The PDK used here is ASAP7 with modified .lib files: the timing, capacitance and power values were changed, while the .lef, .gds and wire RC files are unchanged. All results below are for the modified .lib, and differ from what the original PDK gives.

File: src/rtl/add_serial_param.sv
// Parametrised bit-serial adder/subtractor with keyed operand masking and valid/ready handshakes.
// Optional build macro ADD_SERIAL_SAT_EN: saturate the result on signed overflow instead of wrapping.
module add_serial_param #(
    parameter int               WIDTH      = 8,
    parameter int               DIGIT      = 1,
    parameter int               LOAD_DELAY = 3,
    parameter logic [WIDTH-1:0] A_KEY      = '0,
    parameter logic [WIDTH-1:0] B_KEY      = '0
) (
    input  logic             clk,
    input  logic             rst,
    input  logic             in_valid,
    output logic             in_ready,
    input  logic [WIDTH-1:0] a,
    input  logic [WIDTH-1:0] b,
    input  logic             sub,
    output logic             out_valid,
    input  logic             out_ready,
    output logic [WIDTH-1:0] out,
    output logic             cout,
    output logic             ovf
);

    localparam int NDIG = WIDTH / DIGIT;
    localparam int CW   = (NDIG > 1) ? $clog2(NDIG) : 1;
    localparam int WW   = (LOAD_DELAY > 1) ? $clog2(LOAD_DELAY) : 1;

    if (DIGIT < 1 || (WIDTH % DIGIT) != 0) begin : g_bad_digit
        $error("add_serial_param: DIGIT must be >= 1 and divide WIDTH");
    end

    typedef enum logic [1:0] {S_IDLE, S_WAIT, S_ADD, S_DONE} state_t;

    state_t state, state_nxt;

    logic [WIDTH-1:0] op_a, op_b;
    logic [WIDTH-1:0] op_a_in, op_b_in;
    logic [WIDTH-1:0] out_shift;
    logic [DIGIT:0]   dsum;
    logic [CW-1:0]    dcnt;
    logic [WW-1:0]    wcnt;
    logic             carry, msb_a, msb_b, ovf_r;
    logic             last_digit, wait_done, ovf_nxt;

    function automatic logic [WIDTH-1:0] sat_value(input logic neg);
        logic [WIDTH-1:0] v;
        v = {1'b0, {(WIDTH-1){1'b1}}};
        return neg ? ~v : v;
    endfunction

    assign op_a_in    = a ^ A_KEY;
    assign op_b_in    = sub ? ~(b ^ B_KEY) : (b ^ B_KEY);
    assign last_digit = (dcnt == CW'(NDIG - 1));
    assign wait_done  = (wcnt == WW'(LOAD_DELAY - 1));

    // Digit adder: the new sum digit enters out from the MSB end
    assign dsum      = {1'b0, op_a[DIGIT-1:0]} + {1'b0, op_b[DIGIT-1:0]} + (DIGIT+1)'(carry);
    assign out_shift = (out >> DIGIT) | (WIDTH'(dsum[DIGIT-1:0]) << (WIDTH - DIGIT));
    assign ovf_nxt   = (msb_a == msb_b) && (out_shift[WIDTH-1] != msb_a);

    always_ff @(posedge clk or posedge rst) begin
        if (rst) state <= S_IDLE;
        else     state <= state_nxt;
    end

    always_comb begin
        state_nxt = state;
        case (state)
            S_IDLE: if (in_valid) state_nxt = (LOAD_DELAY > 0) ? S_WAIT : S_ADD;
            S_WAIT: if (wait_done) state_nxt = S_ADD;
            S_ADD:  if (last_digit) state_nxt = S_DONE;
            S_DONE: if (out_ready) state_nxt = S_IDLE;
            default: state_nxt = S_IDLE;
        endcase
    end

    always_ff @(posedge clk or posedge rst) begin
        if (rst) begin
            op_a  <= '0;
            op_b  <= '0;
            out   <= '0;
            carry <= 1'b0;
            msb_a <= 1'b0;
            msb_b <= 1'b0;
            ovf_r <= 1'b0;
            dcnt  <= '0;
            wcnt  <= '0;
        end else begin
            case (state)
                S_IDLE: if (in_valid) begin
                    op_a  <= op_a_in;
                    op_b  <= op_b_in;
                    carry <= sub;
                    out   <= '0;
                    msb_a <= op_a_in[WIDTH-1];
                    msb_b <= op_b_in[WIDTH-1];
                    ovf_r <= 1'b0;
                    dcnt  <= '0;
                    wcnt  <= '0;
                end
                S_WAIT: wcnt <= wcnt + 1'b1;
                S_ADD: begin
                    op_a  <= op_a >> DIGIT;
                    op_b  <= op_b >> DIGIT;
                    carry <= dsum[DIGIT];
                    dcnt  <= dcnt + 1'b1;
                    out   <= out_shift;
                    if (last_digit) begin
                        ovf_r <= ovf_nxt;
`ifdef ADD_SERIAL_SAT_EN
                        if (ovf_nxt) out <= sat_value(msb_a);
`endif
                    end
                end
                default: ;
            endcase
        end
    end

    assign in_ready  = (state == S_IDLE);
    assign out_valid = (state == S_DONE);
    assign cout      = carry;
    assign ovf       = ovf_r;

`ifndef ADD_SERIAL_SAT_EN
    logic unused_sat;
    assign unused_sat = ^sat_value(1'b0);
`endif

endmodule

File: config.mk
export PLATFORM = asap7
export DESIGN_NAME = add_serial_param
export DESIGN_NICKNAME = d
export VERILOG_FILES = /design/src/rtl/add_serial_param.sv
export SDC_FILE = /design/constraint.sdc
export NUM_CORES = 1
export LEC_CHECK = 0
export BC_NLDM_LIB_FILES = /design/modified/asap7sc7p5t_AO_RVT_FF_nldm_211120.lib /design/modified/asap7sc7p5t_INVBUF_RVT_FF_nldm_220122.lib /design/modified/asap7sc7p5t_OA_RVT_FF_nldm_211120.lib /design/modified/asap7sc7p5t_SIMPLE_RVT_FF_nldm_211120.lib /design/modified/asap7sc7p5t_SEQ_RVT_FF_nldm_220123.lib
export BUFFER_PORTS_ARGS = -buffer_cell BUFx2_ASAP7_75t_R
export CAP_MARGIN = 20
export CORE_AREA = 1.5 1.5 9.4 9.6
export CORNER = BC
export DETAILED_ROUTE_END_ITERATION = 10
export DIE_AREA = 0 0 10.9 11.1
export GPL_ROUTABILITY_DRIVEN = 0
export PLACE_DENSITY = 0.76
export SLEW_MARGIN = 40
export SYNTH_ARGS = -nofsm -noshare
export SYNTH_HDL_FRONTEND = slang
export SYNTH_SLANG_ARGS = --single-unit
File: constraint.sdc
# times in ps, capacitances in fF
create_clock -name clk -period 300 [get_ports clk]
set_input_delay 45 -clock clk [delete_from_list [all_inputs] [get_ports clk]]
set_output_delay 45 -clock clk [all_outputs]
set_load 1 [all_outputs]
File: asap7_excerpts/config.mk
# Excerpt of asap7/config.mk
# The design's config.mk overrides what is set with ?=.
export DONT_USE_CELLS          = *x1p*_ASAP7* *xp*_ASAP7*
export DONT_USE_CELLS          += SDF* ICG*
export IO_PLACER_H             ?= M4
export IO_PLACER_V             ?= M5
export PLACE_DENSITY ?= 0.60
export MIN_ROUTING_LAYER       ?= M2
export MIN_CLK_ROUTING_LAYER   ?= M4
export MAX_ROUTING_LAYER       ?= M7
File: asap7_excerpts/tech.lef
# Excerpt of asap7/lef/asap7_tech_1x_201209.lef
LAYER M1
  TYPE ROUTING ;
  DIRECTION VERTICAL ;
  PITCH 0.036 ;
  WIDTH 0.018 ;
END M1
LAYER M2
  TYPE ROUTING ;
  DIRECTION HORIZONTAL ;
  WIDTH 0.018 ;
  PITCH 0.045 0.036 ;
END M2
LAYER M3
  TYPE ROUTING ;
  DIRECTION VERTICAL ;
  PITCH 0.036 ;
  WIDTH 0.018 ;
END M3
LAYER M4
  TYPE ROUTING ;
  DIRECTION HORIZONTAL ;
  PITCH 0.048 ;
  WIDTH 0.024 ;
END M4
LAYER M5
  TYPE ROUTING ;
  DIRECTION VERTICAL ;
  PITCH 0.048 ;
  WIDTH 0.024 ;
END M5
LAYER M6
  TYPE ROUTING ;
  DIRECTION HORIZONTAL ;
  PITCH 0.064 ;
  WIDTH 0.032 ;
END M6
LAYER M7
  TYPE ROUTING ;
  DIRECTION VERTICAL ;
  PITCH 0.064 ;
  WIDTH 0.032 ;
  TYPE ROUTING ;
  DIRECTION VERTICAL ;
END M7
# Excerpt of asap7/lef/asap7sc7p5t_28_R_1x_220121a.lef
SITE asap7sc7p5t
  CLASS CORE ;
  SIZE 0.054 BY 0.270 ;
END asap7sc7p5t
File: asap7_excerpts/setRC.tcl
# Excerpt of asap7/setRC.tcl
# kohm/um and fF/um, for estimates until the routed wires are extracted.
set_layer_rc -layer M2 -resistance 4.62311E-02 -capacitance 1.84542E-01
set_layer_rc -layer M3 -resistance 3.63251E-02 -capacitance 1.53955E-01
set_layer_rc -layer M4 -resistance 2.03083E-02 -capacitance 1.89434E-01
set_layer_rc -layer M5 -resistance 1.93005E-02 -capacitance 1.71593E-01
set_layer_rc -layer M6 -resistance 1.18619E-02 -capacitance 1.76146E-01
set_layer_rc -layer M7 -resistance 1.25311E-02 -capacitance 1.47030E-01
set_wire_rc -signal -resistance 3.23151E-02 -capacitance 1.73323E-01
set_wire_rc -clock -resistance 5.13971E-02 -capacitance 1.44549E-01
File: asap7_excerpts/modified/cells.lib
/* Modified .lib (not the original ASAP7 values) */
/* Excerpt of the modified library that the flow read. It holds, for a selection of cell families,
   the type with the most total area after synthesis of run 1. Some cells of the worst setup path
   after layout of run 1 are included. Some of that path's arcs have their delay table, with only
   the index points near the path's slews and loads. Of an arc's conditions, only those that set its
   delay on the path are kept. The other tables are samples, cut to their first index points. All
   files have the units and conditions of the first. Other cells, attributes and tables are omitted.
   */
/* /design/modified/asap7sc7p5t_AO_RVT_FF_nldm_211120.lib (modified) */
library (asap7sc7p5t_AO_RVT_FF_nldm_211120) {
  delay_model : table_lookup;
  capacitive_load_unit (1,ff);
  leakage_power_unit : "1pW";
  time_unit : "1ps";
  voltage_unit : "1V";
  nom_voltage : 0.77;
  lu_table_template (delay_template_7x7_x1) {
    variable_1 : input_net_transition;
    variable_2 : total_output_net_capacitance;
  }
  power_lut_template (power_template_7x7_x1) {
    variable_1 : input_transition_time;
    variable_2 : total_output_net_capacitance;
  }
  cell (AO32x1_ASAP7_75t_R) {
    area : 0.11664;
    leakage_power () {
      value : 119.142;
    }
    pin (Y) {
      direction : output;
      function : "(A1 * A2 * A3) + (B1 * B2)";
      max_capacitance : 46.08;
      timing () {
        related_pin : "A1";
        timing_sense : positive_unate;
        timing_type : combinational;
        cell_rise (delay_template_7x7_x1) {
          index_1 ("5, 10, 20");
          index_2 ("0.72, 1.44, 2.88");
          values ( \
            "25.0139, 29.0059, 35.806", \
            "27.0337, 31.0168, 37.8288", \
            "31.0943, 35.0707, 41.8933" \
          );
        }
      }
      internal_power () {
        related_pin : "B2";
        when : "(!A1 * !A2 * !A3 * B1)";
        rise_power (power_template_7x7_x1) {
          index_1 ("5, 10, 20");
          index_2 ("0.72, 1.44");
          values ( \
            "0.154851, 0.160485", \
            "0.150445, 0.155684", \
            "0.146134, 0.148044" \
          );
        }
      }
    }
    pin (A1) {
      direction : input;
      capacitance : 0.517018;
    }
    pin (A2) {
      direction : input;
      capacitance : 0.436855;
    }
    pin (A3) {
      direction : input;
      capacitance : 0.481227;
    }
    pin (B1) {
      direction : input;
      capacitance : 0.451895;
    }
    pin (B2) {
      direction : input;
      capacitance : 0.412073;
    }
  }
}
/* /design/modified/asap7sc7p5t_INVBUF_RVT_FF_nldm_220122.lib (modified) */
library (asap7sc7p5t_INVBUF_RVT_FF_nldm_211120) {
  lu_table_template (delay_template_7x7_x1) {
    variable_1 : input_net_transition;
    variable_2 : total_output_net_capacitance;
  }
  cell (BUFx2_ASAP7_75t_R) {
    area : 0.0729;
    leakage_power () {
      value : 109.593;
    }
    pin (Y) {
      direction : output;
      function : "A";
      max_capacitance : 92.16;
      timing () {
        related_pin : "A";
        timing_sense : positive_unate;
        timing_type : combinational;
        cell_rise (delay_template_7x7_x1) {
          index_1 ("5, 10");
          index_2 ("1.44, 2.88");
          values ( \
            "13.988, 16.5089", \
            "15.6688, 18.1833" \
          );
        }
      }
    }
    pin (A) {
      direction : input;
      capacitance : 0.571272;
    }
  }
  cell (INVx1_ASAP7_75t_R) {
    area : 0.04374;
    leakage_power () {
      value : 28.7023;
    }
    pin (Y) {
      direction : output;
      function : "!A";
      max_capacitance : 46.08;
      timing () {
        related_pin : "A";
        timing_sense : negative_unate;
        timing_type : combinational;
        cell_rise (delay_template_7x7_x1) {
          index_1 ("5, 10");
          index_2 ("0.72, 1.44");
          values ( \
            "7.05284, 9.73459", \
            "9.05991, 12.0182" \
          );
        }
      }
    }
    pin (A) {
      direction : input;
      capacitance : 0.724739;
    }
  }
}
/* /design/modified/asap7sc7p5t_OA_RVT_FF_nldm_211120.lib (modified) */
library (asap7sc7p5t_OA_RVT_FF_nldm_211120) {
  lu_table_template (delay_template_7x7_x1) {
    variable_1 : input_net_transition;
    variable_2 : total_output_net_capacitance;
  }
  cell (OA211x2_ASAP7_75t_R) {
    area : 0.11664;
    leakage_power () {
      value : 136.239;
    }
    pin (Y) {
      direction : output;
      function : "(A1 * B * C) + (A2 * B * C)";
      max_capacitance : 92.16;
    }
    pin (A1) {
      direction : input;
      capacitance : 0.508696;
    }
    pin (A2) {
      direction : input;
      capacitance : 0.536194;
    }
    pin (B) {
      direction : input;
      capacitance : 0.410796;
    }
    pin (C) {
      direction : input;
      capacitance : 0.420425;
    }
  }
  cell (OAI22x1_ASAP7_75t_R) {
    area : 0.1458;
    pin (Y) {
      direction : output;
      function : "(!A1 * !A2) + (!B1 * !B2)";
      max_capacitance : 46.08;
      timing () {
        related_pin : "B1";
        timing_sense : negative_unate;
        timing_type : combinational;
        when : "(A1 * A2 * !B2)";
        cell_rise (delay_template_7x7_x1) {
          index_1 ("5, 10");
          index_2 ("0.72, 1.44");
          values ( \
            "10.1687, 12.2621", \
            "11.4845, 13.5892" \
          );
        }
      }
    }
    pin (A1) {
      direction : input;
      capacitance : 1.12578;
    }
    pin (A2) {
      direction : input;
      capacitance : 1.25508;
    }
    pin (B1) {
      direction : input;
      capacitance : 1.03813;
    }
    pin (B2) {
      direction : input;
      capacitance : 1.1743;
    }
  }
}
/* /design/modified/asap7sc7p5t_SIMPLE_RVT_FF_nldm_211120.lib (modified) */
library (asap7sc7p5t_SIMPLE_RVT_FF_nldm_250407) {
  lu_table_template (delay_template_7x7) {
    variable_1 : input_net_transition;
    variable_2 : total_output_net_capacitance;
  }
  power_lut_template (power_template_7x7) {
    variable_1 : input_transition_time;
    variable_2 : total_output_net_capacitance;
  }
  cell (AND2x4_ASAP7_75t_R) {
    area : 0.1458;
    cell_leakage_power : 179.127;
    leakage_power () {
      value : 179.127;
    }
    pin (Y) {
      direction : output;
      function : "(A * B)";
      max_capacitance : 184.32;
      timing () {
        related_pin : "A";
        timing_sense : positive_unate;
        timing_type : combinational;
        cell_rise (delay_template_7x7) {
          index_1 ("5, 10");
          index_2 ("2.88, 5.76, 11.52");
          values ( \
            "17.2741, 20.3223, 25.5836", \
            "18.4632, 21.512, 26.7758" \
          );
        }
      }
    }
    pin (A) {
      direction : input;
      capacitance : 1.29753;
    }
    pin (B) {
      direction : input;
      capacitance : 1.25039;
    }
  }
  cell (FAx1_ASAP7_75t_R) {
    area : 0.20412;
    cell_leakage_power : 125.07;
    leakage_power () {
      value : 125.07;
    }
    pin (CON) {
      direction : output;
      function : "(!A * !B) + (!A * !CI) + (!B * !CI)";
      max_capacitance : 46.08;
    }
    pin (SN) {
      direction : output;
      function : "(A * B * !CI) + (A * !B * CI) + (!A * B * CI) + (!A * !B * !CI)";
      max_capacitance : 46.08;
      timing () {
        related_pin : "B";
        timing_sense : positive_unate;
        timing_type : combinational;
        when : "(!A * CI)";
        cell_fall (delay_template_7x7) {
          index_1 ("10, 20, 40");
          index_2 ("1.44, 2.88");
          values ( \
            "56.3335, 83.9539", \
            "60.8702, 88.5717", \
            "70.0729, 98.161" \
          );
        }
      }
    }
    pin (A) {
      direction : input;
      capacitance : 1.96155;
    }
    pin (B) {
      direction : input;
      capacitance : 2.1523;
    }
    pin (CI) {
      direction : input;
      capacitance : 1.58524;
    }
  }
  cell (NAND2x1_ASAP7_75t_R) {
    area : 0.08748;
    cell_leakage_power : 119.027;
    leakage_power () {
      value : 119.027;
    }
    pin (Y) {
      direction : output;
      function : "(!A) + (!B)";
      max_capacitance : 46.08;
      timing () {
        related_pin : "A";
        timing_sense : negative_unate;
        timing_type : combinational;
        cell_rise (delay_template_7x7) {
          index_1 ("5, 10, 20");
          index_2 ("0.72, 1.44, 2.88");
          values ( \
            "14.8119, 18.6363, 26.0702", \
            "17.9425, 21.7897, 29.2742", \
            "23.4821, 28.0596, 35.8392" \
          );
        }
      }
    }
    pin (A) {
      direction : input;
      capacitance : 1.28399;
    }
    pin (B) {
      direction : input;
      capacitance : 1.28585;
    }
  }
  cell (NOR2x1_ASAP7_75t_R) {
    area : 0.08748;
    cell_leakage_power : 61.9284;
    leakage_power () {
      value : 61.9284;
    }
    pin (Y) {
      direction : output;
      function : "(!A * !B)";
      max_capacitance : 46.08;
      timing () {
        related_pin : "A";
        timing_sense : negative_unate;
        timing_type : combinational;
        cell_rise (delay_template_7x7) {
          index_1 ("5, 10, 20");
          index_2 ("0.72, 1.44");
          values ( \
            "7.48223, 9.5654", \
            "8.8262, 10.9759", \
            "10.5577, 13.1207" \
          );
        }
      }
    }
    pin (A) {
      direction : input;
      capacitance : 1.44896;
    }
    pin (B) {
      direction : input;
      capacitance : 1.46857;
    }
  }
  cell (OR3x1_ASAP7_75t_R) {
    area : 0.08748;
    cell_leakage_power : 93.9206;
    leakage_power () {
      value : 93.9206;
    }
    pin (Y) {
      direction : output;
      function : "(A) + (B) + (C)";
      max_capacitance : 46.08;
      timing () {
        related_pin : "C";
        timing_sense : positive_unate;
        timing_type : combinational;
        cell_fall (delay_template_7x7) {
          index_1 ("80, 160");
          index_2 ("0.72, 1.44");
          values ( \
            "39.5503, 43.313", \
            "48.7086, 52.7454" \
          );
        }
      }
    }
    pin (A) {
      direction : input;
      capacitance : 0.607936;
    }
    pin (B) {
      direction : input;
      capacitance : 0.570264;
    }
    pin (C) {
      direction : input;
      capacitance : 0.601029;
    }
  }
  cell (TIEHIx1_ASAP7_75t_R) {
    area : 0.04374;
    cell_leakage_power : 1.28862;
    leakage_power () {
      value : 1.28862;
    }
    pin (H) {
      direction : output;
      function : "1";
    }
  }
  cell (XOR2x2_ASAP7_75t_R) {
    area : 0.16038;
    cell_leakage_power : 157.72;
    leakage_power () {
      value : 157.72;
    }
    pin (Y) {
      direction : output;
      function : "(A * !B) + (!A * B)";
      max_capacitance : 92.16;
      timing () {
        related_pin : "A";
        timing_sense : non_unate;
        timing_type : combinational;
        cell_rise (delay_template_7x7) {
          index_1 ("5, 10");
          index_2 ("1.44, 2.88");
          values ( \
            "27.2262, 30.2733", \
            "28.9557, 32.0076" \
          );
        }
      }
      internal_power () {
        related_pin : "B";
        rise_power (power_template_7x7) {
          index_1 ("5, 10");
          index_2 ("1.44, 2.88, 5.76");
          values ( \
            "1.96905, 1.98962, 2.02354", \
            "1.9504, 1.97513, 2.00197" \
          );
        }
      }
    }
    pin (A) {
      direction : input;
      capacitance : 1.20495;
    }
    pin (B) {
      direction : input;
      capacitance : 1.30891;
    }
  }
}
/* /design/modified/asap7sc7p5t_SEQ_RVT_FF_nldm_220123.lib (modified) */
library (asap7sc7p5t_SEQ_RVT_FF_nldm_220123) {
  lu_table_template (delay_template_7x7) {
    variable_1 : input_net_transition;
    variable_2 : total_output_net_capacitance;
  }
  power_lut_template (passive_power_template_7x1) {
    variable_1 : input_transition_time;
  }
  cell (DFFASRHQNx1_ASAP7_75t_R) {
    area : 0.37908;
    leakage_power () {
      value : 207.831;
    }
    pin (QN) {
      direction : output;
      function : "IQN";
      max_capacitance : 46.08;
      timing () {
        related_pin : "CLK";
        timing_sense : non_unate;
        timing_type : rising_edge;
        cell_fall (delay_template_7x7) {
          index_1 ("20, 40");
          index_2 ("1.44, 2.88, 5.76");
          values ( \
            "58.2061, 66.4288, 78.949", \
            "63.5969, 71.8077, 84.338" \
          );
        }
      }
    }
    pin (CLK) {
      direction : input;
      capacitance : 0.477994;
      internal_power () {
        when : "(!D * !RESETN * !SETN * !QN)";
        rise_power (passive_power_template_7x1) {
          index_1 ("5, 10, 20");
          values ( \
            "0.40809, 0.402185, 0.396466" \
          );
        }
      }
    }
    pin (D) {
      direction : input;
      capacitance : 0.592258;
    }
    pin (RESETN) {
      direction : input;
      capacitance : 0.762764;
    }
    pin (SETN) {
      direction : input;
      capacitance : 1.10624;
    }
    ff (IQN,IQNN) {
      clear : "!SETN";
      clocked_on : "CLK";
      next_state : "!D";
      preset : "!RESETN";
    }
  }
}
# results with the modified .lib
# ---- Word-level counts from Yosys, hierarchy flattened
# Index checks and enable logic that the tools add are counted.
dict set report classes {
  n_addsub 4
  n_mul 0
  div_mod_pow 0
  n_lt_le_gt_ge 0
  eq_ne 11
  shifts 0
  muxes 21
  n_bitwise 2
  reduce_logical 9
}
# operator count
set op_table {}
lappend op_table {{8-bit case mux with 2 select lines} 3}
lappend op_table {{8-bit 2-to-1 mux} 4}
lappend op_table {{2-bit 2-to-1 mux} 5}
lappend op_table {{8-bit NOT} 1}
lappend op_table {{7-bit by 8-bit OR with 8-bit output} 1}
lappend op_table {{2-bit case mux with 4 select lines} 1}
lappend op_table {{2-bit == test, second input constant} 3}
lappend op_table {{2-bit inequality test, second input constant} 3}
lappend op_table {{3-bit case mux with 2 select lines} 1}
lappend op_table {{2-bit AND reduction} 3}
lappend op_table {{1-bit case mux with 2 select lines} 2}
lappend op_table {{2-bit case mux with 2 select lines} 1}
lappend op_table {{4-bit AND reduction} 1}
lappend op_table {{2-bit nonzero test} 2}
lappend op_table {{3-bit by 1-bit adder with 3-bit output, second input constant} 1}
lappend op_table {{3-bit == test, second input constant} 1}
lappend op_table {{1-bit 2-to-1 mux} 3}
lappend op_table {{3-bit 2-to-1 mux} 1}
lappend op_table {{3-bit AND reduction} 1}
lappend op_table {{1-bit by 1-bit adder with 2-bit output} 1}
lappend op_table {{2-bit by 1-bit adder with 2-bit output} 1}
lappend op_table {{2-bit by 1-bit adder with 2-bit output, second input constant} 1}
lappend op_table {{2-bit by 1-bit == test with 1-bit output, second input constant} 1}
lappend op_table {{2-bit logical NOT} 1}
lappend op_table {{4 further kinds} 4}
dict set report totals {
  ff_bits 35
  latchBits 0
  ramBits 0
  romBits 0
  in_bits 21
  mem_count 0
}

# ---- Longest topological paths before layout
# Gate-level depths: netlist of run 1.
dict set report logic_depth {
  word_depth 7
  ltp_mapped 6
}

# ---- Worst setup path after synthesis of run 1
# No wires, ideal clock.
dict set report synth_path {
  path_kind {register to register}
  start {reg op_a[0]}
  end {reg ovf_r (netlist: ovf)}
  setup_ps 20.7
  arrival_ps 229.3
  t_required_ps 279.3
  path_slack_ps 49.9
  stages_incl_launch_ff 6
  n_path_buf 0
  path_cell_list {DFFASRHQNx1 FAx1 OR3x1 OA21x2 OA21x2 OAI22x1}
}
dict set report synth_between {
  elab_chain_len 7
}
# item line
set synth_rtl {}
lappend synth_rtl {{start, declared} 36} ;# logic [WIDTH-1:0] op_a, op_b;
lappend synth_rtl {{start signal, assigned} 91} ;# op_a <= op_a_in;
lappend synth_rtl {{start signal, assigned} 103} ;# op_a <= op_a >> DIGIT;
lappend synth_rtl {{1-bit by 1-bit adder with 2-bit output} 57} ;# assign dsum = {1'b0, op_a[DIGIT-1:0]} + {1'b0, op_b[DIGIT-1:0]} + (DIGIT+1)'(carry);
lappend synth_rtl {{2-bit by 1-bit adder with 2-bit output} 57}
lappend synth_rtl {{7-bit by 8-bit OR with 8-bit output} 58} ;# assign out_shift = (out >> DIGIT) | (WIDTH'(dsum[DIGIT-1:0]) << (WIDTH - DIGIT));
lappend synth_rtl {{1-bit inequality test} 59} ;# assign ovf_nxt = (msb_a == msb_b) && (out_shift[WIDTH-1] != msb_a);
lappend synth_rtl {{1-bit logical AND} 59}
lappend synth_rtl {{1-bit 2-to-1 mux} 108} ;# if (last_digit) begin
lappend synth_rtl {{1-bit case mux with 2 select lines} 89} ;# case (state)
lappend synth_rtl {{end signal, assigned} 109} ;# ovf_r <= ovf_nxt;
lappend synth_rtl {{end, declared} 42} ;# logic carry, msb_a, msb_b, ovf_r;
# Every way passes these cells. The select of a mux whose other input is x is not followed.
# A chain may end at the register's enable or synchronous reset.

# ---- Worst setup path after layout of run 1
# Same ends and word-level chain as after synthesis.

# ---- Cells and area after synthesis of run 1, for the excerpt's cell types
# lib_cell count area_um2
set synth_cell_usage {}
lappend synth_cell_usage {DFFASRHQNx1 35 13.268}
lappend synth_cell_usage {AO32x1 16 1.866}
lappend synth_cell_usage {XOR2x2 8 1.283}
lappend synth_cell_usage {OA211x2 9 1.050}
lappend synth_cell_usage {INVx1 23 1.006}
lappend synth_cell_usage {OR3x1 7 0.612}
lappend synth_cell_usage {NAND2x1 6 0.525}
lappend synth_cell_usage {BUFx2 6 0.437}
lappend synth_cell_usage {OAI22x1 2 0.292}
lappend synth_cell_usage {FAx1 1 0.204}
lappend synth_cell_usage {NOR2x1 2 0.175}
lappend synth_cell_usage {AND2x4 1 0.146}
lappend synth_cell_usage {TIEHIx1 1 0.044}
lappend synth_cell_usage {{types not in the excerpt (18)} 55 5.847}
lappend synth_cell_usage {total 172 26.754}

# ---- Slew, load and delay along the final worst setup path of run 1
# Extracted parasitics: loads include the wires, and delays are computed at the effective capacitance, not at the whole load.
dict set report layout_path_start {
  path_kind {register to register}
  launch_clock_arrival_ps 40.4
}
# lib_cell pins edge_in_out input_wire_delay_ps input_slew_ps output_load_fF arc_delay_ps
set layout_path_arcs {}
lappend layout_path_arcs {DFFASRHQNx1 {CLK to QN} {rise to fall} 0.0 24.7 3.41 69.9}
lappend layout_path_arcs {FAx1 {B to SN} {fall to fall} 0.2 39.2 2.55 90.9}
lappend layout_path_arcs {OR3x1 {C to Y} {fall to fall} 0.1 83.4 0.67 39.7}
lappend layout_path_arcs {OA21x2 {B to Y} {fall to fall} 0.0 12.8 0.69 15.6}
lappend layout_path_arcs {OA21x2 {A2 to Y} {fall to fall} 0.1 7.7 1.11 19.1}
lappend layout_path_arcs {OAI22x1 {B1 to Y} {fall to rise} 0.1 8.1 0.65 10.8}
dict set report layout_capture {
  arrival_ps 287.0
  t_required_ps 325.1
  path_slack_ps 38.1
}

# results with the modified .lib
==> results by group, run 1 <==
Timing
  – Final setup TNS: 0 ps
  – Worst Tran Pin Value: a little under 90 ps
  – Max Fclk: 3820 MHz
  – Setup Viol. Count Final: 0
  – Final hold violations: 0
  – Period utilisation layout: between 80 and 90%
  – Hold Slack: approximately 17 ps
  – Post-route clock skew: 3.86 ps
  – Max_slew headroom: around 72%
  – Final min period: 262 ps
  – Max-slew violations: 0
  – RSZ-0062 raised after global routing: no

Floorplanning
  – Total I/O pin count: 33
  – Initial Util: 43.3%
  – Die W: 10.9 um
  – Die area: 121 um2
  – Die height: between 10 and 15 um
  – Core Area: 61.7 um2
  – Number of cell rows: 29

Detailed routing
  – Routed WL per cell: 1.64 um
  – Antenna viol nets, final: 0
  – Via count: 1842
  – Drt first pass iters: 3
  – Routed WL: 491 um
  – DR DRC count: 0
  – Vias per inst: 6.16
  – First DRT Iteration DRCs: 50

Worst setup path
  – CP Capture Point: ovf
  – CP startpoint: op_a[0]
  – R2r endpoint: ovf
  – Crit-path leading delay family: adder cells
  – Worst r2r src: op_a[0]
  – Largest stage delay, worst path: 91 ps
  – Slowest cell on the critical path: FAx1
  – Worst Path Max Fanout: 3
  – Worst Path Buf+Inv: 0
  – Reg2reg path depth: 5
  – Setup crit end kind: flop
  – Setup Crit Path Kind: reg2reg
  – CP Data Arrival Time: 287 ps
  – Cells along the critical path: FAx1 -> OR3x1 -> OA21x2 -> OA21x2 -> OAI22x1
  – CP startpoint kind: flop
  – Critical path required time: ~330 ps
  – Crit path top cell by count: OA21x2
  – Reg-to-reg slack, setup: 38 ps
  – WP depth: 5

Yosys
  – Avg Cell Area, Syn: 0.156 um2
  – Post-Synthesis Cells: between 150 and 200
  – Main combinational cell family by area after synthesis: compound AO/OA/AOI/OAI gates
  – Synth cell types: 31
  – Post-synthesis xor/xnor area fraction: 5.40%
  – FF+latch count, synth: 35
  – Most used DFF post-synth: DFFASRHQNx1
  – Register area share after synthesis: 49.6%
  – Adder-Cell Fraction of Synth Area: 0.763%
  – Cell Area, Synth: 26.8 um2
  – Async SR Flop Fraction: 100%
  – Post-synthesis compound-gate area fraction: 27.2%
  – Simple-Gate Fraction of Synth Area: 8.07%
  – Syn. warnings: 1

Power and ir drop
  – Pint: 595 uW
  – Power share of the combinational group: 46.0%
  – Switching share of power: 34.7%
  – Sequential power share: between 40% and 50%
  – VDD IR-drop max: 5060 uV
  – Power Dens Cells: ~28000 nW/um2
  – Clock share of power: between 10% and 20%
  – Leakage: about 18 nW
  – Total power: 912 uW
  – Switching pwr: 316 uW

Cells and area
  – Share of cells above drive strength 1: 34.9%
  – Most common cell after layout, fill and taps aside: BUFx2
  – Nets: 262
  – Ant diodes: 0
  – Filler cells: between 300 and 400
  – Synthesis-to-layout area growth: 21.3%
  – Most frequent cells in the layout: BUFx2 (37), DFFASRHQNx1 (35), TIEHIx1 (35)
  – Finished Cell Area: about 32 um2

Clock network
  – Longest Clk Path Bufs: 2
  – Number of hold buffers added after cts: 0
  – CTS tree: done
  – Post-CTS resize count: 0
  – Reg clk slew, reported paths: 25 ps
  – Clock Tree Root: BUFx2
  – CTS buffer count: 5
  – Post-CTS Setup Inserts: 0
  – CTS H-Tree Depth: 2
  – Worst-Skew Late Latency: 42 ps
  – # clock sinks: 35

Outcome
  – Status: finished, final reports clean

GRT
  – Total Routing Usage GR: under 10%
  – First-pass GRT wire length: 790 um
  – Vias in the first global route: 1609
  – Grt ovf: 0
  – Largest net degree at the start of global routing: 36

Placement
  – IO buf count: 32
  – Detail Placement HPWL: 364 um
  – Post-DP Area: 31.8 um2

Hold path
  – Hold Path Class: in2reg

Flow run
  – Max Cap Viol: 0
per-stage QoR:
step / utilization [%] / instances / setup slack [ps]
2_1_floorplan: - / 206 / 49.9
3_3_place_gp: 51.5 / 291 / 43.7
3_5_place_dp: 51.5 / 291 / 39.3
4_1_cts: 52.6 / 299 / 34.7
5_1_grt: 52.6 / 299 / 29.2
6_report: 52.6 / 299 / 38.1
Yosys cell counts, drive strengths merged, types with 7 or more instances:
| master | count | area (um2) |
|---|---|---|
| AO21 | 11 | 0.977 |
| AO32 | 16 | 1.87 |
| AOI21 | 7 | 0.816 |
| BUF | 12 | 1.11 |
| DFFASRHQN | 35 | 13.3 |
| INV | 26 | 1.24 |
| NAND2 | 7 | 0.671 |
| OA21 | 9 | 0.919 |
| OA211 | 9 | 1.05 |
| OAI21 | 9 | 1.05 |
| OR3 | 7 | 0.612 |
| XOR2 | 8 | 1.28 |
per-layer routing:
metal	wire length, um	part of all wire [%]	up-vias	GRT usage (%)
M7	0	0	-	0
M6	0	0	0	0
M5	18	3.7	0	1.75
M4	45	9.2	22	2.19
M3	236	48	98	9.43
M2	191	39	1023	11.3
M1	-	-	699	-
cell type report:
class | count | area, um2 | share of cell area, %
tie | 35 | 1.53 | 4.72
clock inverter | 2 | 0.131 | 0.404
sequential | 35 | 13.3 | 40.9
tap | 58 | 1.69 | 5.21
timing repair buffer | 39 | 2.95 | 9.08
inverter | 26 | 1.24 | 3.82
multi-input combinational | 98 | 11.1 | 34.2
clock buffer | 6 | 0.539 | 1.66
power by group through the flow:
stage	clock, mW	sequential (mW)	combinational, mW
floorplan	0	0.371	0.387
global placement	0	0.380	0.418
detailed placement	0	0.381	0.421
CTS	0.118	0.375	0.421
global route	0.123	0.378	0.439
finish	0.117	0.374	0.420
worst min path at each step:
stage / depth (start not counted) / to / slack (ps) / start
after detailed placement: 1 / ovf / 50 / ovf
after floorplan: 1 / ovf / 48 / ovf
after CTS: 2 / msb_a / 15 / a[7]
final: 2 / msb_a / 17 / a[7]
after global placement: 1 / ovf / 49 / ovf
after global routing: 2 / msb_a / 14 / a[7]
cell families (layout without fill, tap and decap cells):
group	Yosys count	count (layout)
compound gates	65	65
fa+ha+maj	1	1
xor+xnor	9	9
simple gates	23	23
flops	35	35
other cells	1	35
buf+inv	38	73
sequential cells by signal, summed over array words and instances, names as in the netlist:
| name | flops |
|---|---|
| state | 2 |
| out | 8 |
| dcnt | 3 |
| op_b | 8 |
| msb_b | 1 |
| op_a | 8 |
| wcnt | 2 |
| ovf | 1 |
| cout | 1 |
| msb_a | 1 |
No activity file was read; power rests on OpenSTA's default activity.
==> run 2: changes to the inputs <==
clock period = 265 ps   (was 300 ps; I/O delays follow)
# results with the modified .lib
==> results by group, run 2 (synthesis gave the netlist of run 1 again) <==
Power and ir drop
  – Power Dens Cells: 31900 nW/um2 (+14%)
  – VDD IR-drop max: 6480 uV (+28%)
  – Leakage: 17.6 nW (-0.70%)
  – Total power: 1.03 mW (+13%)

Detailed routing
  – M2 Routed Length: 180 um (-5.8%)
  – WL M4: 58 um (+29%)
  – DR DRC count: 0 (unchanged)
  – Vias per inst: 6.34 (+2.9%)
  – Via count: 1889 (+2.6%)
  – M3 wire length: 229 um (-3.0%)
  – Drt first pass iters: 2 (-1)
  – Antenna viol nets, final: 0 (unchanged)
  – Routed WL: 490 um (-0.20%)
  – Routed WL per cell: 1.64 um (+0.13%)
  – First DRT Iteration DRCs: 48 (-4.0%)

GRT
  – Grt ovf: 0 (unchanged)
  – Total Routing Usage GR: 5.02% (-0.030 points)
  – Largest net degree at the start of global routing: 36 (unchanged)
  – First-pass GRT wire length: 804 um (+1.8%)
  – Vias in the first global route: 1756 (+9.1%)

Clock network
  – # clock sinks: 35 (unchanged)
  – CTS buffer count: 5 (unchanged)
  – Post-CTS Setup Inserts: 1 (+1)
  – Worst-Skew Late Latency: 41 ps (about the same)
  – Clock Tree Root: BUFx2
  – CTS H-Tree Depth: 2 (unchanged)
  – Longest Clk Path Bufs: 2 (unchanged)
  – CTS tree: done
  – Number of hold buffers added after cts: 0 (unchanged)
  – Post-CTS resize count: 0 (unchanged)
  – Reg clk slew, reported paths: 24 ps (about the same)

Cells and area
  – Synthesis-to-layout area growth: 21.0%
  – Most common cell after layout, fill and taps aside: BUFx2
  – Finished Cell Area: 32.4 um2 (-0.22%)
  – Top Registers: op_a: 8 flops, op_b: 8 flops, out: 8 flops
  – Ant diodes: 0 (unchanged)
  – Share of cells above drive strength 1: 34.6% (-0.27 points)
  – Finished Layout Cells: 298 (-0.33%)
  – Nets: 261 (-0.38%)
  – Most frequent cells in the layout: BUFx2 (39), DFFASRHQNx1 (35), TIEHIx1 (35)
  – Filler cells: 333 (-4.0%)
  – Final core occ: 52.4% (-0.12 points)

Timing
  – Final setup margin: 20.1 ps (-18.0 ps)
  – Post-route clock skew: 3.18 ps (-0.680 ps)
  – Max Fclk: 4080 MHz (+6.9%)
  – RSZ-0062 raised after global routing: no
  – Setup Viol. Count Final: 0 (unchanged)
  – Period utilisation layout: 92.4% (+5.1 points)
  – Final min period: 245 ps (-17.0 ps)
  – Final hold violations: 0 (unchanged)
  – Worst Tran Pin Value: 108 ps (+19.5 ps)
  – Max_slew headroom: 66.2% (-6.1 points)
  – Max-slew violations: 0 (unchanged)

Outcome
  – Status: finished, final reports clean

Worst setup path
  – Setup crit end kind: flop
  – Setup Crit Path Kind: reg2reg
  – CP Data Arrival Time: 268 ps (-19 ps)
  – Critical path required time: 288 ps (-37 ps)
  – Worst Path Max Fanout: 22 (+19)
  – CP startpoint kind: flop

Floorplanning
  – Initial Util: 43.3% (unchanged)
  – Die height: 11.1 um (unchanged)
  – Die area: 121 um2 (unchanged)
  – Die W: 10.9 um (unchanged)
  – Core Area: 61.7 um2 (unchanged)
  – Total I/O pin count: 33 (unchanged)
  – Number of cell rows: 29 (unchanged)

Placement
  – Placed Cells: 289 (-0.69%)
  – Detail Placement HPWL: 349 um (-4.3%)
  – Setup WS pre-CTS: -2.63 ps (-42.0 ps)
  – Post-DP Area: 31.7 um2 (-0.18%)
  – IO buf count: 32 (unchanged)

Hold path
  – Hold Path Class: in2reg

Flow run
  – Max Cap Viol: 0 (unchanged)
==> run 2: layout make-up <==
cell class / instances / area, um2 / share of cell area [%]
Timing Repair Buffer: 38 / 2.97 / 9.19
Tap cell: 58 / 1.69 / 5.23
Inverter: 26 / 1.24 / 3.83
Clock inverter: 1 / 0.0583 / 0.180
Multi-Input combinational cell: 98 / 11.1 / 34.3
Sequential cell: 35 / 13.3 / 41.0
Clock buffer: 7 / 0.510 / 1.58
Tie cell: 35 / 1.53 / 4.73
==> run 2: routing by layer <==
metal | GRT usage (%) | vias to the layer above | share of wire, %
M1 | - | 697 | -
M2 | 10.6 | 1036 | 37
M3 | 9.76 | 133 | 47
M4 | 2.32 | 23 | 12
M5 | 1.89 | 0 | 4.3
M6 | 0 | 0 | 0
M7 | 0 | - | 0
==> run 2: power by group <==
group          leakage (nW)  total (mW)  internal (mW)  switching [mW]
sequential             4.28       0.421          0.360          0.0608
clock                 0.412       0.114         0.0523          0.0615
combinational          12.9       0.498          0.263           0.235
==> run 2: final timing paths <==
kind                       cells after the start       to     start  slack, ps
setup / recovery                               4  op_a[0]  state[1]         20
hold / removal                                 2    msb_a      a[7]         11
setup reg to reg                               4  op_a[0]  state[1]         20
hold reg to reg                                1      ovf       ovf         50
max in group asynchronous                      3  op_a[3]       rst        222
min in group asynchronous                      3   out[6]       rst         18
==> run 2: worst max-delay path, stage by stage (launching register included) <==
cell	delay, ps
DFFASRHQNx1	73
INVx4	34
NAND2x1	53
OA211x2	45
AOI21x1	15
==> run 2: through the flow <==
stage	hold slack, ps	setup TNS (ps)
after floorplan	43.6	0
after global placement	49.3	0
after detailed placement	50.1	-2.63
after CTS	10.7	0
after global routing	8.54	0
final	11.3	0
==> run 3: changes to the inputs <==
ABC_AREA = 1   (was unset)
CORE_AREA = 1.5 1.5 9.6 9.8   (was 1.5 1.5 9.4 9.6)
DIE_AREA = 0 0 11.1 11.3   (was 0 0 10.9 11.1)
PLACE_DENSITY = 0.77   (was 0.76)
# results with the modified .lib
==> results by group, run 3 <==
Cells and area
  – Top Registers: op_a: 8 flops, op_b: 8 flops, out: 8 flops
  – Share of cells above drive strength 1: 34.5% (-0.10 points)
  – Synthesis-to-layout area growth: 19.5%
  – Most common cell after layout, fill and taps aside: BUFx2
  – Nets: 282 (+8.0%)
  – Most frequent cells in the layout: BUFx2 (37), DFFASRHQNx1 (35), TIEHIx1 (35)
  – Ant diodes: 0 (unchanged)
  – Finished Layout Cells: 321 (+7.7%)

GRT
  – Total Routing Usage GR: 5.00% (-0.022 points)
  – Largest net degree at the start of global routing: 36 (unchanged)
  – Vias in the first global route: 1772 (+0.91%)
  – Grt ovf: 0 (unchanged)
  – First-pass GRT wire length: 803 um (-0.12%)

Floorplanning
  – Die height: 11.3 um (+1.8%)
  – Number of cell rows: 30 (+3.4%)
  – Initial Util: 44.1% (+0.80 points)
  – Die area: 125 um2 (+3.7%)
  – Total I/O pin count: 33 (unchanged)
  – Core Area: 65.2 um2 (+5.6%)
  – Die W: 11.1 um (+1.8%)

Yosys
  – Most frequent cell after synthesis: DFFASRHQNx1
  – Area contributors post-synth: DFFASRHQNx1 (46%), NOR2x1 (8.5%), AO21x1 (5.2%), AO22x2 (4.6%), OAI21x1 (4.5%)
  – Adder-Cell Fraction of Synth Area: 0.710% (-0.053 points)
  – Syn. warnings: 1 (unchanged)
  – Post-synthesis xor/xnor area fraction: 4.46% (-0.93 points)
  – Post-Synthesis Cells: 191 (+11%)
  – Simple-Gate Fraction of Synth Area: 14.1% (+6.1 points)
  – Commonest cells in the netlist: DFFASRHQNx1 (35), NOR2x1 (28), INVx1 (23)
  – Cell Area, Synth: 28.8 um2 (+7.5%)
  – Most used DFF post-synth: DFFASRHQNx1
  – Main combinational cell family by area after synthesis: compound AO/OA/AOI/OAI gates
  – Synth area leader: DFFASRHQNx1
  – Synth cell types: 26 (-16%)
  – Top cell type's share of synthesized area: 46.1% (-3.5 points)
  – Post-synthesis compound-gate area fraction: 25.3% (-1.9 points)
  – Register area share after synthesis: 46.1% (-3.5 points)
  – Async SR Flop Fraction: 100% (unchanged)
  – Avg Cell Area, Syn: 0.151 um2 (-3.2%)
  – FF+latch count, synth: 35 (unchanged)

Power and ir drop
  – Pint: 726 uW (+7.4%)
  – Sequential power share: 37.1% (-3.7 points)
  – Power Dens Cells: 34500 nW/um2 (+7.9%)
  – Switching share of power: 38.7% (+4.1 points)
  – VDD IR-drop max: 8600 uV (+33%)
  – Power share of the combinational group: 51.8% (+3.6 points)
  – Leakage: 18.5 nW (+4.6%)
  – Total power: 1.18 mW (+15%)
  – Clock share of power: 11.1% (about the same)
  – Switching pwr: 458 uW (+28%)

Timing
  – Final min period: 253 ps (+7.69 ps)
  – Final setup TNS: 0 ps (unchanged)
  – Final hold violations: 0 (unchanged)
  – Max_slew headroom: 65.1% (-1.1 points)
  – Max-slew violations: 0 (unchanged)
  – Period utilisation layout: 95.3% (+2.9 points)
  – Final setup margin: 12.4 ps (-7.69 ps)
  – Setup Viol. Count Final: 0 (unchanged)
  – RSZ-0062 raised after global routing: no
  – Max Fclk: 3960 MHz (-3.0%)
  – Post-route clock skew: 4.01 ps (+0.829 ps)
  – Worst Tran Pin Value: 112 ps (+3.60 ps)

Clock network
  – CTS buffer count: 5 (unchanged)
  – Longest Clk Path Bufs: 2 (unchanged)
  – Reg clk slew, reported paths: 27 ps (+3 ps)
  – Post-CTS resize count: 0 (unchanged)
  – Clock Tree Root: BUFx2
  – CTS tree: done
  – Post-CTS Setup Inserts: 0 (-1)
  – Worst-Skew Late Latency: 41 ps (about the same)
  – CTS H-Tree Depth: 2 (unchanged)
  – # clock sinks: 35 (unchanged)
  – Number of hold buffers added after cts: 0 (unchanged)

Worst setup path
  – Setup Crit Path Kind: reg2out
  – Worst r2r src: state[0]
  – Reg-to-reg slack, setup: 25 ps (+5 ps)
  – CP startpoint: state[0]
  – Critical path required time: 225 ps (-63 ps)
  – Setup crit end kind: output pin
  – Worst Path Max Fanout: 8 (-64%)
  – R2r endpoint: state[1]
  – Reg2reg path depth: 7 (+3)
  – CP Data Arrival Time: 213 ps (-55 ps)
  – CP startpoint kind: flop

Placement
  – IO buf count: 32 (unchanged)
  – Placed Cells: 313 (+8.3%)
  – Detail Placement HPWL: 376 um (+7.7%)
  – Setup WS pre-CTS: 29.2 ps (+31.9 ps)

Detailed routing
  – WL M4: 41 um (-29%)
  – DR DRC count: 0 (unchanged)
  – Routed WL: 482 um (-1.6%)
  – Highest Signal Layer: M5
  – Routed WL per cell: 1.50 um (-8.7%)
  – M2 Routed Length: 186 um (+3.3%)
  – Via count: 1856 (-1.7%)
  – First DRT Iteration DRCs: 46 (-4.2%)
  – M3 wire length: 230 um (+0.44%)
  – Drt first pass iters: 2 (unchanged)
  – Antenna viol nets, final: 0 (unchanged)
  – Vias per inst: 5.78 (-8.8%)

Hold path
  – Hold Path Class: in2async

Flow run
  – Max Cap Viol: 0 (unchanged)

Outcome
  – Status: finished, final reports clean
run 3: changes by cell type after synthesis, moves of 5 or more:
cell / previous run / this run
NAND2x1: 6 / 1
AO22x2: 0 / 9
OAI22x1: 2 / 8
NOR2x1: 2 / 28
AO21x1: 10 / 17
AND2x2: 1 / 9
OR3x1: 7 / 0
OA211x2: 9 / 1
AO32x1: 16 / 0
run 3: final cells by class:
class / count / area (um2)
Inverter: 28 / 1.39
Clock inverter: 2 / 0.131
Clock buffer: 6 / 0.539
Timing Repair Buffer: 38 / 2.92
Fill cell: 338 / 30.8
Multi-Input combinational cell: 117 / 12.8
Tie cell: 35 / 1.53
Tap cell: 60 / 1.75
Sequential cell: 35 / 13.3
run 3: worst max-delay path by stage:
| stage | depth (start not counted) | endpoint |
|---|---|---|
| after global placement | 7 | state[1] |
| after floorplan | 4 | ovf |
| final | 4 | in_ready |
| after global routing | 4 | in_ready |
| after CTS | 4 | in_ready |
| after detailed placement | 7 | state[1] |
run 3: worst max-delay path: stages, from the launching register on:
cell and delay, ps:
DFFASRHQNx1 77, BUFx3 34, NAND2x1 30, INVx1 12
BUFx2 17
run 3: metrics by stage:
stage	instance area, um2	hold WS (ps)	util [%]
2_1_floorplan	30.3	46.5	-
4_1_cts	34.4	13.9	52.7
3_3_place_gp	33.7	48.7	51.7
6_report	34.4	11.2	52.7
5_1_grt	34.4	11.5	52.7
3_5_place_dp	33.7	48.9	51.7
run 3: cell families after synthesis:
group           count (synthesis)
compound gates                 64
simple gates                   44
buf+inv                        38
flops                          35
xor+xnor                        8
fa+ha+maj                       1
other cells                     1
run 3: per-layer routing:
| layer | track usage, % | vias up |
|---|---|---|
| M7 | 0 | - |
| M6 | 0 | 0 |
| M5 | 1.99 | 0 |
| M4 | 2.06 | 22 |
| M3 | 9.60 | 91 |
| M2 | 10.8 | 1021 |
| M1 | - | 722 |
run 3: power by group through the flow:
stage	Sequential (mW)	Combinational [mW]	Clock, mW
3_3_place_gp	0.446	0.607	0
3_5_place_dp	0.447	0.613	0
5_1_grt	0.445	0.641	0.140
2_1_floorplan	0.434	0.577	0
6_report	0.440	0.613	0.132
4_1_cts	0.440	0.615	0.134
